File: config.mk
export PLATFORM = asap7
export DESIGN_NAME = manual_key_ctrl
export DESIGN_NICKNAME = d
export VERILOG_FILES = /design/src/rtl/manual_key_ctrl.sv
export SDC_FILE = /design/constraint.sdc
export NUM_CORES = 1
export LEC_CHECK = 0
export ABC_AREA = 1
export BUFFER_PORTS_ARGS = -buffer_cell BUFx3_ASAP7_75t_R
export CORE_MARGIN = 1
export CORE_UTILIZATION = 60
export CORNER = BC
export CTS_CLUSTER_DIAMETER = 20
export DETAILED_ROUTE_END_ITERATION = 10
export PLACE_DENSITY = 0.79
export SKIP_LAST_GASP = 1
export SYNTH_ARGS = -nofsm -noshare
export SYNTH_HDL_FRONTEND = slang
export SYNTH_SLANG_ARGS = --single-unit
export TNS_END_PERCENT = 10
File: constraint.sdc
# times in ps, capacitances in fF
create_clock -name clk -period 510 [get_ports clk]
set_input_delay 102 -clock clk [delete_from_list [all_inputs] [get_ports clk]]
set_output_delay 102 -clock clk [all_outputs]
set_load 3 [all_outputs]
File: src/rtl/manual_key_ctrl.sv
// Front-panel manual-key sequencer: synchronises, debounces and arbitrates console keys,
// then issues one manual timing request per accepted press and waits for panel release.
module manual_key_ctrl #(
    parameter int unsigned DEBOUNCE_CYCLES = 200000,
    parameter int unsigned MFT_TIMEOUT     = 127
) (
    input  logic       clk,
    input  logic       rst,
    input  logic       key_start,
    input  logic       key_load_add,
    input  logic       key_dep,
    input  logic       key_exam,
    input  logic       key_cont,
    input  logic       key_stop,
    input  logic       run,
    input  logic       mftp2,
    output logic       mft_key,
    output logic [2:0] func,
    output logic       func_valid,
    output logic       stop_req,
    output logic       lockout,
    output logic       mft_err
);

    localparam int unsigned CNT_TOP = (DEBOUNCE_CYCLES > MFT_TIMEOUT) ? DEBOUNCE_CYCLES
                                                                      : MFT_TIMEOUT;
    localparam int unsigned CW = $clog2(CNT_TOP + 1);
    localparam logic [CW-1:0] DB_LAST = CW'(DEBOUNCE_CYCLES - 1);
    localparam logic [CW-1:0] TO_LAST = CW'(MFT_TIMEOUT - 1);
    localparam logic [CW-1:0] CNT_SAT = CW'(CNT_TOP);

    typedef enum logic [2:0] {
        StIdle,
        StDebounce,
        StFire,
        StWaitP2,
        StRelease
    } state_e;

    state_e        state_q;
    logic [CW-1:0] cnt_q;
    logic [5:0]    sync1_q;
    logic [5:0]    sk_q;

    logic [5:0]    key_raw;
    logic [5:0]    eligible;
    logic [2:0]    pick;
    logic          latched_key;
    logic          any_key;
    logic [CW-1:0] cnt_inc;

    // Bit order: 0 START, 1 LOAD ADD, 2 DEP, 3 EXAM, 4 CONT, 5 STOP (bit i is func code i+1).
    assign key_raw = {key_stop, key_cont, key_exam, key_dep, key_load_add, key_start};
    assign any_key = |sk_q;
    assign cnt_inc = (cnt_q == CNT_SAT) ? cnt_q : cnt_q + 1'b1;
    assign lockout = (state_q != StIdle);

    always_comb begin
        eligible = run ? {sk_q[5], 5'b0} : sk_q;
        pick = 3'd0;
        if (eligible[5])      pick = 3'd6;
        else if (eligible[0]) pick = 3'd1;
        else if (eligible[1]) pick = 3'd2;
        else if (eligible[2]) pick = 3'd3;
        else if (eligible[3]) pick = 3'd4;
        else if (eligible[4]) pick = 3'd5;
    end

    always_comb begin
        latched_key = 1'b0;
        case (func)
            3'd1:    latched_key = sk_q[0];
            3'd2:    latched_key = sk_q[1];
            3'd3:    latched_key = sk_q[2];
            3'd4:    latched_key = sk_q[3];
            3'd5:    latched_key = sk_q[4];
            3'd6:    latched_key = sk_q[5];
            default: latched_key = 1'b0;
        endcase
    end

    always_ff @(posedge clk) begin
        if (rst) begin
            state_q    <= StIdle;
            cnt_q      <= '0;
            sync1_q    <= '0;
            sk_q       <= '0;
            mft_key    <= 1'b0;
            func       <= 3'd0;
            func_valid <= 1'b0;
            stop_req   <= 1'b0;
            mft_err    <= 1'b0;
        end else begin
            sync1_q  <= key_raw;
            sk_q     <= sync1_q;
            stop_req <= 1'b0;
            case (state_q)
                StIdle: begin
                    if (pick != 3'd0) begin
                        func    <= pick;
                        mft_err <= 1'b0;
                        cnt_q   <= '0;
                        state_q <= StDebounce;
                    end
                end
                StDebounce: begin
                    if (!latched_key) begin
                        func    <= 3'd0;
                        state_q <= StIdle;
                    end else if (cnt_q == DB_LAST) begin
                        cnt_q <= '0;
                        if (func == 3'd6) begin
                            stop_req <= 1'b1;
                            state_q  <= StRelease;
                        end else begin
                            state_q <= StFire;
                        end
                    end else begin
                        cnt_q <= cnt_inc;
                    end
                end
                StFire: begin
                    mft_key    <= 1'b1;
                    func_valid <= 1'b1;
                    cnt_q      <= '0;
                    state_q    <= StWaitP2;
                end
                StWaitP2: begin
                    if (mftp2 || cnt_q == TO_LAST) begin
                        mft_key    <= 1'b0;
                        func_valid <= 1'b0;
                        cnt_q      <= '0;
                        state_q    <= StRelease;
                        if (!mftp2) mft_err <= 1'b1;
                    end else begin
                        cnt_q <= cnt_inc;
                    end
                end
                StRelease: begin
                    // Any key bounce restarts the release window.
                    if (any_key) begin
                        cnt_q <= '0;
                    end else if (cnt_q == DB_LAST) begin
                        func    <= 3'd0;
                        state_q <= StIdle;
                    end else begin
                        cnt_q <= cnt_inc;
                    end
                end
                default: state_q <= StIdle;
            endcase
        end
    end

endmodule
## Yosys cells after proc, flatten, opt, wreduce, memory -nomap -nowiden

Index checks and enable logic that the tools add are counted.

- Register bits after elaboration: 39
- Output and inout bits: 8
- Input bits: 10
- Logic and storage cells: 83

- Bitwise operators: 3
- Equal/unequal tests: 22
- Reduce and logical (&&, ||, !) cells: 15
- Multiplexer cells: 34
- Add/sub/neg operators: 1

Operators by type and width:

| cell | number |
|---|---|
| $mux 18 | 7 |
| $pmux 18 s5 | 1 |
| $mux 3 | 15 |
| $eq 18x18->1 const B | 2 |
| $add 18x1->18 const B | 1 |
| $eq 18x7->1 const B | 1 |
| $pmux 3 s5 | 1 |
| $ne 2x2->1 const B | 7 |
| $eq 3x2->1 const B | 4 |
| $eq 3x3->1 const B | 4 |
| $reduce_and 5->1 | 2 |
| $pmux 3 s3 | 1 |
| $reduce_bool 3->1 | 3 |
| $reduce_and 4->1 | 2 |
| $eq 3x1->1 const B | 2 |
| $ne 3x3->1 const B | 2 |
| $pmux 1 s6 | 1 |
| $reduce_or 6->1 | 1 |
| $mux 1 | 5 |
| $mux 5 | 1 |
| $reduce_bool 5->1 | 1 |
| $pmux 1 s2 | 2 |
| $reduce_bool 2->1 | 2 |
| $reduce_or 4->1 | 1 |
| other kinds (4) | 6 |

## Depth between registers and ports, before layout

Gate-level depths: netlist of run 1.

- Depth in word-level cells: 10
- Depth in mapped cells: 12
- Gate-level depth less buffers: 11

## Least setup slack after synthesis of run 1

Ideal clock, no wire load.

- Path type: input -> register
- From: input run
- To: register cnt_q[7]
- Setup time: 13.9 ps
- Required time: 496.1 ps
- Data arrival time: 235.0 ps
- Setup slack: 261.1 ps
- Buffers on the path: 1
- Stages: 11
- Cell sequence: NOR2x2 -> NAND2x1 -> NAND2x1 -> INVx1 -> NAND2x1 -> NOR2x1 -> AOI21x1 -> NAND2x2 -> BUFx6f -> NAND2x1 -> AOI21x1

- Word-level cells in the longest chain between the ends: 10

RTL lines:

| element | line | RTL |
|---|---|---|
| from (decl) | 15 | `input logic run,` |
| $mux 5 (*) | 59 | `eligible = run ? {sk_q[5], 5'b0} : sk_q;` |
| $mux 3 | 66 | `else if (eligible[4]) pick = 3'd5;` |
| $mux 3 | 65 | `else if (eligible[3]) pick = 3'd4;` |
| $mux 3 | 64 | `else if (eligible[2]) pick = 3'd3;` |
| $mux 3 | 63 | `else if (eligible[1]) pick = 3'd2;` |
| $mux 3 (*) | 62 | `else if (eligible[0]) pick = 3'd1;` |
| $mux 3 (*) | 61 | `if (eligible[5]) pick = 3'd6;` |
| $reduce_bool 3->1 (*) | 99 | `if (pick != 3'd0) begin` |
| $ne 2x2->1 (no source line) (*) | - |  |
| $reduce_and 4->1 (no source line) (*) | - |  |
| to (signal assigned) | 119 | `cnt_q <= cnt_inc;` |
| to (signal assigned) | 136 | `cnt_q <= cnt_inc;` |
| to (signal assigned) | 147 | `cnt_q <= cnt_inc;` |
| to (decl) | 41 | `logic [CW-1:0] cnt_q;` |

Mark *: on every way between the ends. The rest lies on a longest branch, timed or not.
A chain may end at the register's enable or synchronous reset.

## Final worst setup path of run 1

- From: register state_q[2]
- To: output lockout

- Word-level cells in the longest chain between the ends: 1

RTL lines:

| element | line | RTL |
|---|---|---|
| from (decl) | 40 | `state_e state_q;` |
| from (signal assigned) | 84 | `state_q <= StIdle;` |
| from (signal assigned) | 103 | `state_q <= StDebounce;` |
| from (signal assigned) | 109 | `state_q <= StIdle;` |
| $reduce_bool 3->1 | 56 | `assign lockout = (state_q != StIdle);` |
| to (decl) | 21 | `output logic lockout,` |

No other way between the ends.

==> results of run 1 <==
## per-stage QoR
stage | area, sq um | worst slack [ps] | hold WS, ps
2_1_floorplan | 42.9 | 261 | 32.6
3_3_place_gp | 44.9 | 233 | 32.9
3_5_place_dp | 44.9 | 229 | 33.0
4_1_cts | 45.7 | 249 | 32.9
5_1_grt | 45.7 | 243 | 35.1
6_report | 45.7 | 250 | 33.3
## synth_stat cells, drive strengths merged
cell	instances	area (sq um)
AND2	13	1.14
AND3	13	1.14
AND4	2	0.204
AO21	3	0.262
AOI21	35	4.08
BUF	10	1.33
DFFHQN	39	11.4
INV	58	2.80
NAND2	77	7.09
NAND3	12	2.06
NOR2	66	6.30
NOR3	4	0.642
OAI21	18	2.10
OR2	1	0.0875
OR3	1	0.0875
XNOR2	1	0.160
XOR2	13	2.08
## how the worst min path moves through the flow
stage                          startpoint                 end  slack (ps)  cells after the start
floorplan           sync1_q[0]$_SDFF_PP0_  sk_q[0]$_SDFF_PP0_          33                      1
global placement    sync1_q[1]$_SDFF_PP0_  sk_q[1]$_SDFF_PP0_          33                      1
detailed placement  sync1_q[4]$_SDFF_PP0_  sk_q[4]$_SDFF_PP0_          33                      1
CTS                 sync1_q[5]$_SDFF_PP0_  sk_q[5]$_SDFF_PP0_          33                      1
global route        sync1_q[4]$_SDFF_PP0_  sk_q[4]$_SDFF_PP0_          35                      1
finish              sync1_q[5]$_SDFF_PP0_  sk_q[5]$_SDFF_PP0_          33                      1
## state kept, by name (all words and copies together) (netlist names)
signal,count
sk_q,6
func_valid,1
func,3
stop_req,1
state_q,3
cnt_q,18
mft_err,1
sync1_q,6
## logic make-up after synthesis
kind of cell,Yosys count
AO/OA/AOI/OAI,56
XOR/XNOR,14
buffers and inverters,68
flip-flops,39
AND/OR/NAND/NOR,189
## layer usage
layer | up-vias | share of wire [%] | wire length, microns | GRT usage (%)
M7 | - | 0 | 0 | 0
M6 | 0 | 0 | 0 | 0
M2 | 1422 | 43 | 259 | 16.8
M5 | 0 | 1.6 | 10 | 1.72
M3 | 67 | 50 | 301 | 15.0
M4 | 13 | 5.9 | 36 | 2.20
M1 | 1146 | - | - | -
## placed cells by master (no fill, tap or decap), drive strengths merged, types with 2 or more instances in the layout
cell and instances:
NAND2 77, OAI21 18, NAND3 12, AND2 13
XOR2 13, AOI21 35, AO21 3, INV 60
BUF 23, NOR2 66, AND4 2, NOR3 4
DFFHQN 39, AND3 13
## worst max-delay path, stage by stage, from the launching register on
cell and delay, ps:
DFFHQNx1 59, AND3x1 32, INVx1 9, BUFx3 16
## cell type report
type	instances	area (sq um)	share of cell area [%]
Clock buffer	6	0.598	1.31
Clock inverter	2	0.175	0.383
Inverter	58	2.80	6.13
Multi-Input combinational cell	259	27.4	60.1
Sequential cell	39	11.4	24.9
Tap cell	62	1.81	3.96
Timing Repair Buffer	17	1.49	3.26
## power by group
group,total [mW],internal [mW],switching (mW)
registers,0.141,0.129,0.0119
logic,0.180,0.0548,0.125
clock network,0.0729,0.0296,0.0434
==> flow_metrics.tcl, run 1 <==
set metrics [dict create \
    outcome "complete, no violations" \
    holdBufCountCts 0 \
    final_cells 443 \
    clock_sinks 39 \
    r2r_cells 9 \
    core_sq_um 70.5 \
    grt_pass1_vias 2526 \
    finalSetupViolations 0 \
    drive_gt1_share_pct 21.0 \
    drt-wirelength-per-cell_microns 1.37 \
    grt_max_degree 29 \
    grt_pass1_wl_microns 1070 \
    worstMarginPinSlew_ps 95.2 \
    max_freq_mhz 3840 \
    cts-resized-gates 0 \
    die_h_microns 10.5 \
    arrival_ps 158 \
    crit_end "lockout" \
    reg2reg_slack_ps 268 \
    grt_usage_pct 7.37 \
    syn_inst 366 \
    p_leak_nw 28.2 \
    initial_core_util_pct 60.9 \
    root_buffer "BUFx2" \
    cts_setup_buffers 0 \
    tns_ps 0 \
    io_buffers 17 \
    clk_pin_slew_worst_paths_ps 30 \
    yosysSeqAreaShare_pct 26.5 \
    cts_tree "done" \
    synthesis.nets 376 \
    synthAdderAreaFrac_pct 0 \
    max_cap_viol_count 0 \
    start_kind "flop" \
    synth_xor_area_share_pct 5.23 \
    synth.distinct_cells 25 \
    startpoint "state_q[2]$_SDFFE_PP0P_" \
    overflow 0 \
    syn-cell-area_sq_um 42.9 \
    dp.final_hpwl_microns 476 \
    finalHoldViolCount 0 \
    r2r-end "cnt_q[15]$_SDFFE_PP0P_" \
    ant_nets 0 \
    std_cell_rows 31 \
    area_growth_pct 6.38 \
    die_area_sq_um 109 \
    critPathKind "flop to output pin" \
    dp.cells 435 \
    pwr_density_cell_nw_per_um2 8630 \
    boundaryPins 18 \
    rsz0062_at_grt "no" \
    p_total_uw 394 \
    drtIter0Drc 34 \
    yosys_warnings 1 \
    synth_compound_area_share_pct 15.0 \
    cts_buffers 5 \
    avgSynthCellArea_sq_um 0.117 \
    dr.pass1.iters 2 \
    fin_crit_sh_pct 51.1 \
    r2r_start "func[0]$_SDFFE_PP0P_" \
    final_nets 390 \
    final_util_pct 64.8 \
    path_max_fanout 6 \
    clk_latency_ps 41 \
    synth_seq_cells 39 \
    drv_slew 0 \
    die_w_microns 10.5 \
    place_congestion 0.528 \
    nFillCells 381 \
    hp-class "flop to flop" \
    vias_per_cell 5.98 \
    end_kind "output pin" \
    n_antenna_cell 0 \
    cts.path.max_buffers 2 \
    vias 2648 \
    max_slew_margin_pct 70.3 \
    ir_drop_mv 2.55 \
    synth_comb_area_leader "simple AND/OR/NAND/NOR gates" \
    htreeDepth 2 \
    wl_microns 607 \
    synth-simple-area-share_pct 43.6 \
    required_ps 408 \
    finClkSkew_ps 3.29 \
    period_minus_slack_ps 260 \
    drc 0 \
]
(Power assumes the default switching activity.)
==> run 2, diff against run 1 <==
Settings changed: CORE_UTILIZATION 60 to 56, PLACE_DENSITY 0.79 to 0.78.
Clock period 510 ps to 215 ps, I/O delays scaled along.
==> flow_metrics.tcl, run 2 (synthesized netlist as in run 1, its figures left out) <==
set metrics [dict create \
    outcome "complete, no violations" \
    hold_path_end "sync1_q[2]$_SDFF_PP0_" \
    dr.pass1.iters 3 \
    tns_ps 0 \
    drt-wirelength-per-cell_microns 1.39 \
    nFillCells 402 \
    max_slew_margin_pct 72.5 \
    hp-class "input pin to flop" \
    arrival_ps 249 \
    layout_common_cells "NAND2x1 (69), NOR2x1 (56), INVx1 (46)" \
    clk_latency_ps 43 \
    grt_usage_pct 7.79 \
    area_growth_pct 14.7 \
    cts_tree "done" \
    drtIter0Drc 10 \
    root_buffer "BUFx2" \
    grt_pass1_wl_microns 1160 \
    combPwrFrac_pct 51.4 \
    reg2reg_slack_ps 5 \
    std_cell_rows 32 \
    grt_pass1_vias 2789 \
    p_sw_uw 458 \
    finalSetupViolations 0 \
    initial_core_util_pct 57.1 \
    cts_buffers 5 \
    io_buffers 17 \
    ir_drop_mv 8.85 \
    detailroute.wirelength.m4_microns 36 \
    path_max_fanout 8 \
    period_minus_slack_ps 210 \
    cts.path.max_buffers 2 \
    overflow 0 \
    n_antenna_cell 0 \
    p_int_uw 550 \
    max_cap_viol_count 0 \
    grt_max_degree 16 \
    max_freq_mhz 4760 \
    largestRegisters "cnt_q (18), sk_q (6), sync1_q (6)" \
    boundaryPins 18 \
    fin_crit_sh_pct 97.7 \
    clk_pin_slew_worst_paths_ps 34 \
    wl_microns 666 \
    vias_per_cell 5.88 \
    largest_reg_flops 18 \
    worstMarginPinSlew_ps 88.2 \
    dp.final_hpwl_microns 539 \
    wl_m2_microns 281 \
    finalHoldViolCount 0 \
    htreeDepth 2 \
    multi_input_area_sq_um 27.7 \
    required_ps 254 \
    drv_slew 0 \
    p_leak_nw 33.0 \
    p_total_mw 1.01 \
    finClkSkew_ps 5.27 \
    setup_ws_ps 4.95 \
    start_kind "flop" \
    core_sq_um 75.1 \
    clock_sinks 39 \
    vias 2813 \
    ant_nets 0 \
    pwr_density_cell_nw_per_um2 20500 \
    die_h_microns 10.8 \
    pre_cts_slack_ps -1.65 \
    hold_start "key_dep" \
    die_w_microns 10.8 \
    drc 0 \
    swShare_pct 45.5 \
    seqCellArea_sq_um 11.5 \
    final_common_cell "NAND2x1" \
    final_nets 423 \
    die_area_sq_um 116 \
    p_clk_share_pct 15.3 \
    p_seq_share_pct 33.2 \
    r2r_cells 11 \
    end_kind "flop" \
    place_congestion 0.565 \
    r2r-end "cnt_q[10]$_SDFFE_PP0P_" \
    r2r_start "func[0]$_SDFFE_PP0P_" \
    rsz0062_at_grt "yes" \
    worstHoldPathCells 2 \
    critPathKind "flop to flop" \
    dr_wl_m3_microns 338 \
    drive_gt1_share_pct 30.0 \
    top_register "cnt_q" \
]
==> run 2: critical path: stages, from the launching register on <==
cell and delay (ps):
DFFHQNx2 57, INVx5 13, NOR3x1 14, INVx1 13
OAI21x1 10, AOI21x1 19, NAND2x2 13, NAND2x2 11
NOR2x2 10, BUFx4f 20, NAND2x1 13, AOI21x1 9
==> run 2: power groups by stage <==
stage	logic, mW	clock network [mW]	registers [mW]
floorplan	0.427	0	0.341
global route	0.538	0.163	0.337
CTS	0.510	0.155	0.335
detailed placement	0.509	0	0.344
finish	0.519	0.155	0.335
global placement	0.507	0	0.344
==> run 2: metal layers <==
| metal | part of all wire, % | global-route usage [%] |
|---|---|---|
| M2 | 42 | 17.9 |
| M5 | 1.7 | 1.75 |
| M7 | 0 | 0 |
| M4 | 5.4 | 2.08 |
| M3 | 51 | 16.0 |
| M6 | 0 | 0 |
==> run 2: repair_timing <==
item,4_1_cts,5_1_grt
setup buffers,0,4
hold buffers,0,0
gates resized for setup,2,12
setup endpoints to repair,14,17
pin swaps,0,5
gates cloned,0,1
==> run 2: per-stage QoR <==
| step | area, sq um | std cells | util (%) | hold slack (ps) |
|---|---|---|---|---|
| 6_report | 49.2 | 478 | 65.5 | 8.38 |
| 5_1_grt | 49.2 | 478 | 65.5 | 6.04 |
| 4_1_cts | 48.4 | 473 | 64.4 | 8.23 |
| 3_5_place_dp | 47.7 | 465 | 63.5 | 33.1 |
| 3_3_place_gp | 47.7 | 465 | 63.5 | 32.9 |
| 2_1_floorplan | 42.9 | 366 | - | 32.6 |
==> run 2: final cells by class <==
class | count | share of cell area [%]
clock inverters | 3 | 0.592
multi-input cells | 259 | 56.3
flip-flops and latches | 39 | 23.3
repair buffers | 50 | 9.59
well taps | 64 | 3.79
clock buffers | 5 | 0.740
inverters | 58 | 5.72
==> run 2: worst max path at each step <==
| stage | cells after the start | start | slack [ps] | endpoint |
|---|---|---|---|---|
| after floorplan | 11 | sk_q[2]$_SDFF_PP0_ | 1 | cnt_q[7]$_SDFFE_PP0P_ |
| after global routing | 11 | cnt_q[3]$_SDFFE_PP0P_ | -1 | cnt_q[13]$_SDFFE_PP0P_ |
| final | 11 | func[0]$_SDFFE_PP0P_ | 5 | cnt_q[10]$_SDFFE_PP0P_ |
| after global placement | 10 | func[1]$_SDFFE_PP0P_ | 4 | cnt_q[11]$_SDFFE_PP0P_ |
| after detailed placement | 10 | func[1]$_SDFFE_PP0P_ | -2 | cnt_q[10]$_SDFFE_PP0P_ |
| after CTS | 11 | cnt_q[1]$_SDFFE_PP0P_ | 2 | cnt_q[7]$_SDFFE_PP0P_ |
==> run 3, diff against run 2 <==
Settings changed: CELL_PAD_IN_SITES_DETAIL_PLACEMENT set to 1, CELL_PAD_IN_SITES_GLOBAL_PLACEMENT set to 2, CORE_UTILIZATION 56 to 36, PLACE_DENSITY 0.78 to 0.77.
==> flow_metrics.tcl, run 3 (synthesized netlist as in run 1, its figures left out) <==
set metrics [dict create \
    finalHoldViolCount 0 \
    startpoint "cnt_q[7]$_SDFFE_PP0P_" \
    grt_pass1_vias 2810 \
    ir_drop_mv 8.20 \
    drc 0 \
    n_antenna_cell 0 \
    grt_usage_pct 5.97 \
    final_nets 422 \
    detailroute.wirelength.m4_microns 24 \
    std_cell_rows 40 \
    grt_pass1_wl_microns 1260 \
    vias 2722 \
    ant_nets 0 \
    cts.path.max_buffers 2 \
    wl_microns 747 \
    rsz0062_at_grt "yes" \
    overflow 0 \
    worstMarginPinSlew_ps 87.9 \
    drv_slew 0 \
    core_sq_um 117 \
    tns_ps 0 \
    r2r-end "cnt_q[2]$_SDFFE_PP0P_" \
    hp-class "input pin to flop" \
    die_h_microns 12.9 \
    fin_crit_sh_pct 95.9 \
    required_ps 247 \
    start_kind "flop" \
    wl_m2_microns 334 \
    pwr_density_cell_nw_per_um2 20800 \
    p_leak_nw 32.8 \
    largestRegisters "cnt_q (18), sk_q (6), sync1_q (6)" \
    drive_gt1_share_pct 28.8 \
    r2r_cells 11 \
    reg2reg_slack_ps 9 \
    io_buffers 17 \
    boundaryPins 18 \
    clock_sinks 39 \
    htreeDepth 2 \
    layout_common_cells "NAND2x1 (71), NOR2x1 (57), INVx1 (47)" \
    period_minus_slack_ps 206 \
    postPlaceCellArea_sq_um 48.3 \
    highest_layer "M5" \
    clk_latency_ps 45 \
    final_common_cell "NAND2x1" \
    holdBufCountCts 0 \
    r2r_start "cnt_q[7]$_SDFFE_PP0P_" \
    dr.pass1.iters 3 \
    cts_tree "done" \
    die_area_sq_um 167 \
    die_w_microns 12.9 \
    grt_max_degree 19 \
    drt-wirelength-per-cell_microns 1.52 \
    p_total_mw 1.03 \
    finClkSkew_ps 3.20 \
    outcome "complete, no violations" \
    crit_end "cnt_q[2]$_SDFFE_PP0P_" \
    max_slew_margin_pct 72.5 \
    initial_core_util_pct 36.6 \
    top_register "cnt_q" \
    max_cap_viol_count 0 \
    place_congestion 0.521 \
    clk_pin_slew_worst_paths_ps 20 \
    critPathKind "flop to flop" \
    cts_buffers 5 \
    fin_area_sq_um 49.5 \
    finalSetupViolations 0 \
    dr_wl_m3_microns 369 \
    dp.final_hpwl_microns 623 \
    max_freq_mhz 4850 \
    area_growth_pct 15.2 \
    end_kind "flop" \
    root_buffer "BUFx4" \
    largest_reg_flops 18 \
    vias_per_cell 5.52 \
    path_max_fanout 10 \
    drtIter0Drc 31 \
    arrival_ps 238 \
]
run 3: layout make-up:
cell class | instances | area [sq um]
clock inverters | 3 | 0.292
fillers | 789 | 67.8
well taps | 80 | 2.33
inverters | 58 | 2.80
clock buffers | 5 | 0.510
repair buffers | 49 | 4.64
multi-input cells | 259 | 27.4
flip-flops and latches | 39 | 11.5
run 3: how the worst min path moves through the flow:
| stage | cells past startpoint | to | slack (ps) | from |
|---|---|---|---|---|
| 6_report | 2 | sync1_q[0]$_SDFF_PP0_ | 7 | key_start |
| 4_1_cts | 2 | sync1_q[0]$_SDFF_PP0_ | 6 | key_start |
| 3_3_place_gp | 1 | sk_q[2]$_SDFF_PP0_ | 33 | sync1_q[2]$_SDFF_PP0_ |
| 5_1_grt | 2 | sync1_q[5]$_SDFF_PP0_ | 5 | key_stop |
| 2_1_floorplan | 1 | sk_q[0]$_SDFF_PP0_ | 33 | sync1_q[0]$_SDFF_PP0_ |
| 3_5_place_dp | 1 | sk_q[2]$_SDFF_PP0_ | 33 | sync1_q[2]$_SDFF_PP0_ |
run 3: routing by layer:
| metal | vias to the layer above | global-route usage, % |
|---|---|---|
| M5 | 0 | 1.79 |
| M2 | 1457 | 13.1 |
| M3 | 35 | 12.2 |
| M7 | - | 0 |
| M6 | 0 | 0 |
| M1 | 1210 | - |
| M4 | 20 | 1.83 |
run 3: worst max-delay path, cell delays in order, from the launching register on:
cell      delay [ps]
DFFHQNx1          49
AND2x2            21
NAND2x1           16
INVx1             10
NAND2x1           12
OAI21x1           15
INVx2             11
NOR2x2            11
BUFx6f            18
NOR2x1            10
NAND2x1            8
AOI21x1            9
run 3: report_power, final:
group,switching [mW],total (mW),internal (mW)
Sequential,0.0256,0.334,0.309
Combinational,0.320,0.517,0.197
Clock,0.112,0.179,0.0669
Total,0.458,1.03,0.572
run 3: timing repair:
item | CTS | global route
setup endpoints to repair | 0 | 19
resized for setup | 0 | 6
setup buffers | 0 | 3
run 3: metrics by stage:
stage | std cells | hold slack [ps] | utilization (%) | worst slack [ps]
6_report | 493 | 7.27 | 42.2 | 8.91
3_5_place_dp | 482 | 33.3 | 41.2 | 2.85
4_1_cts | 490 | 5.68 | 41.9 | 0.306
2_1_floorplan | 366 | 32.6 | - | 1.04
3_3_place_gp | 482 | 33.0 | 41.2 | 4.95
5_1_grt | 493 | 4.75 | 42.2 | -1.15
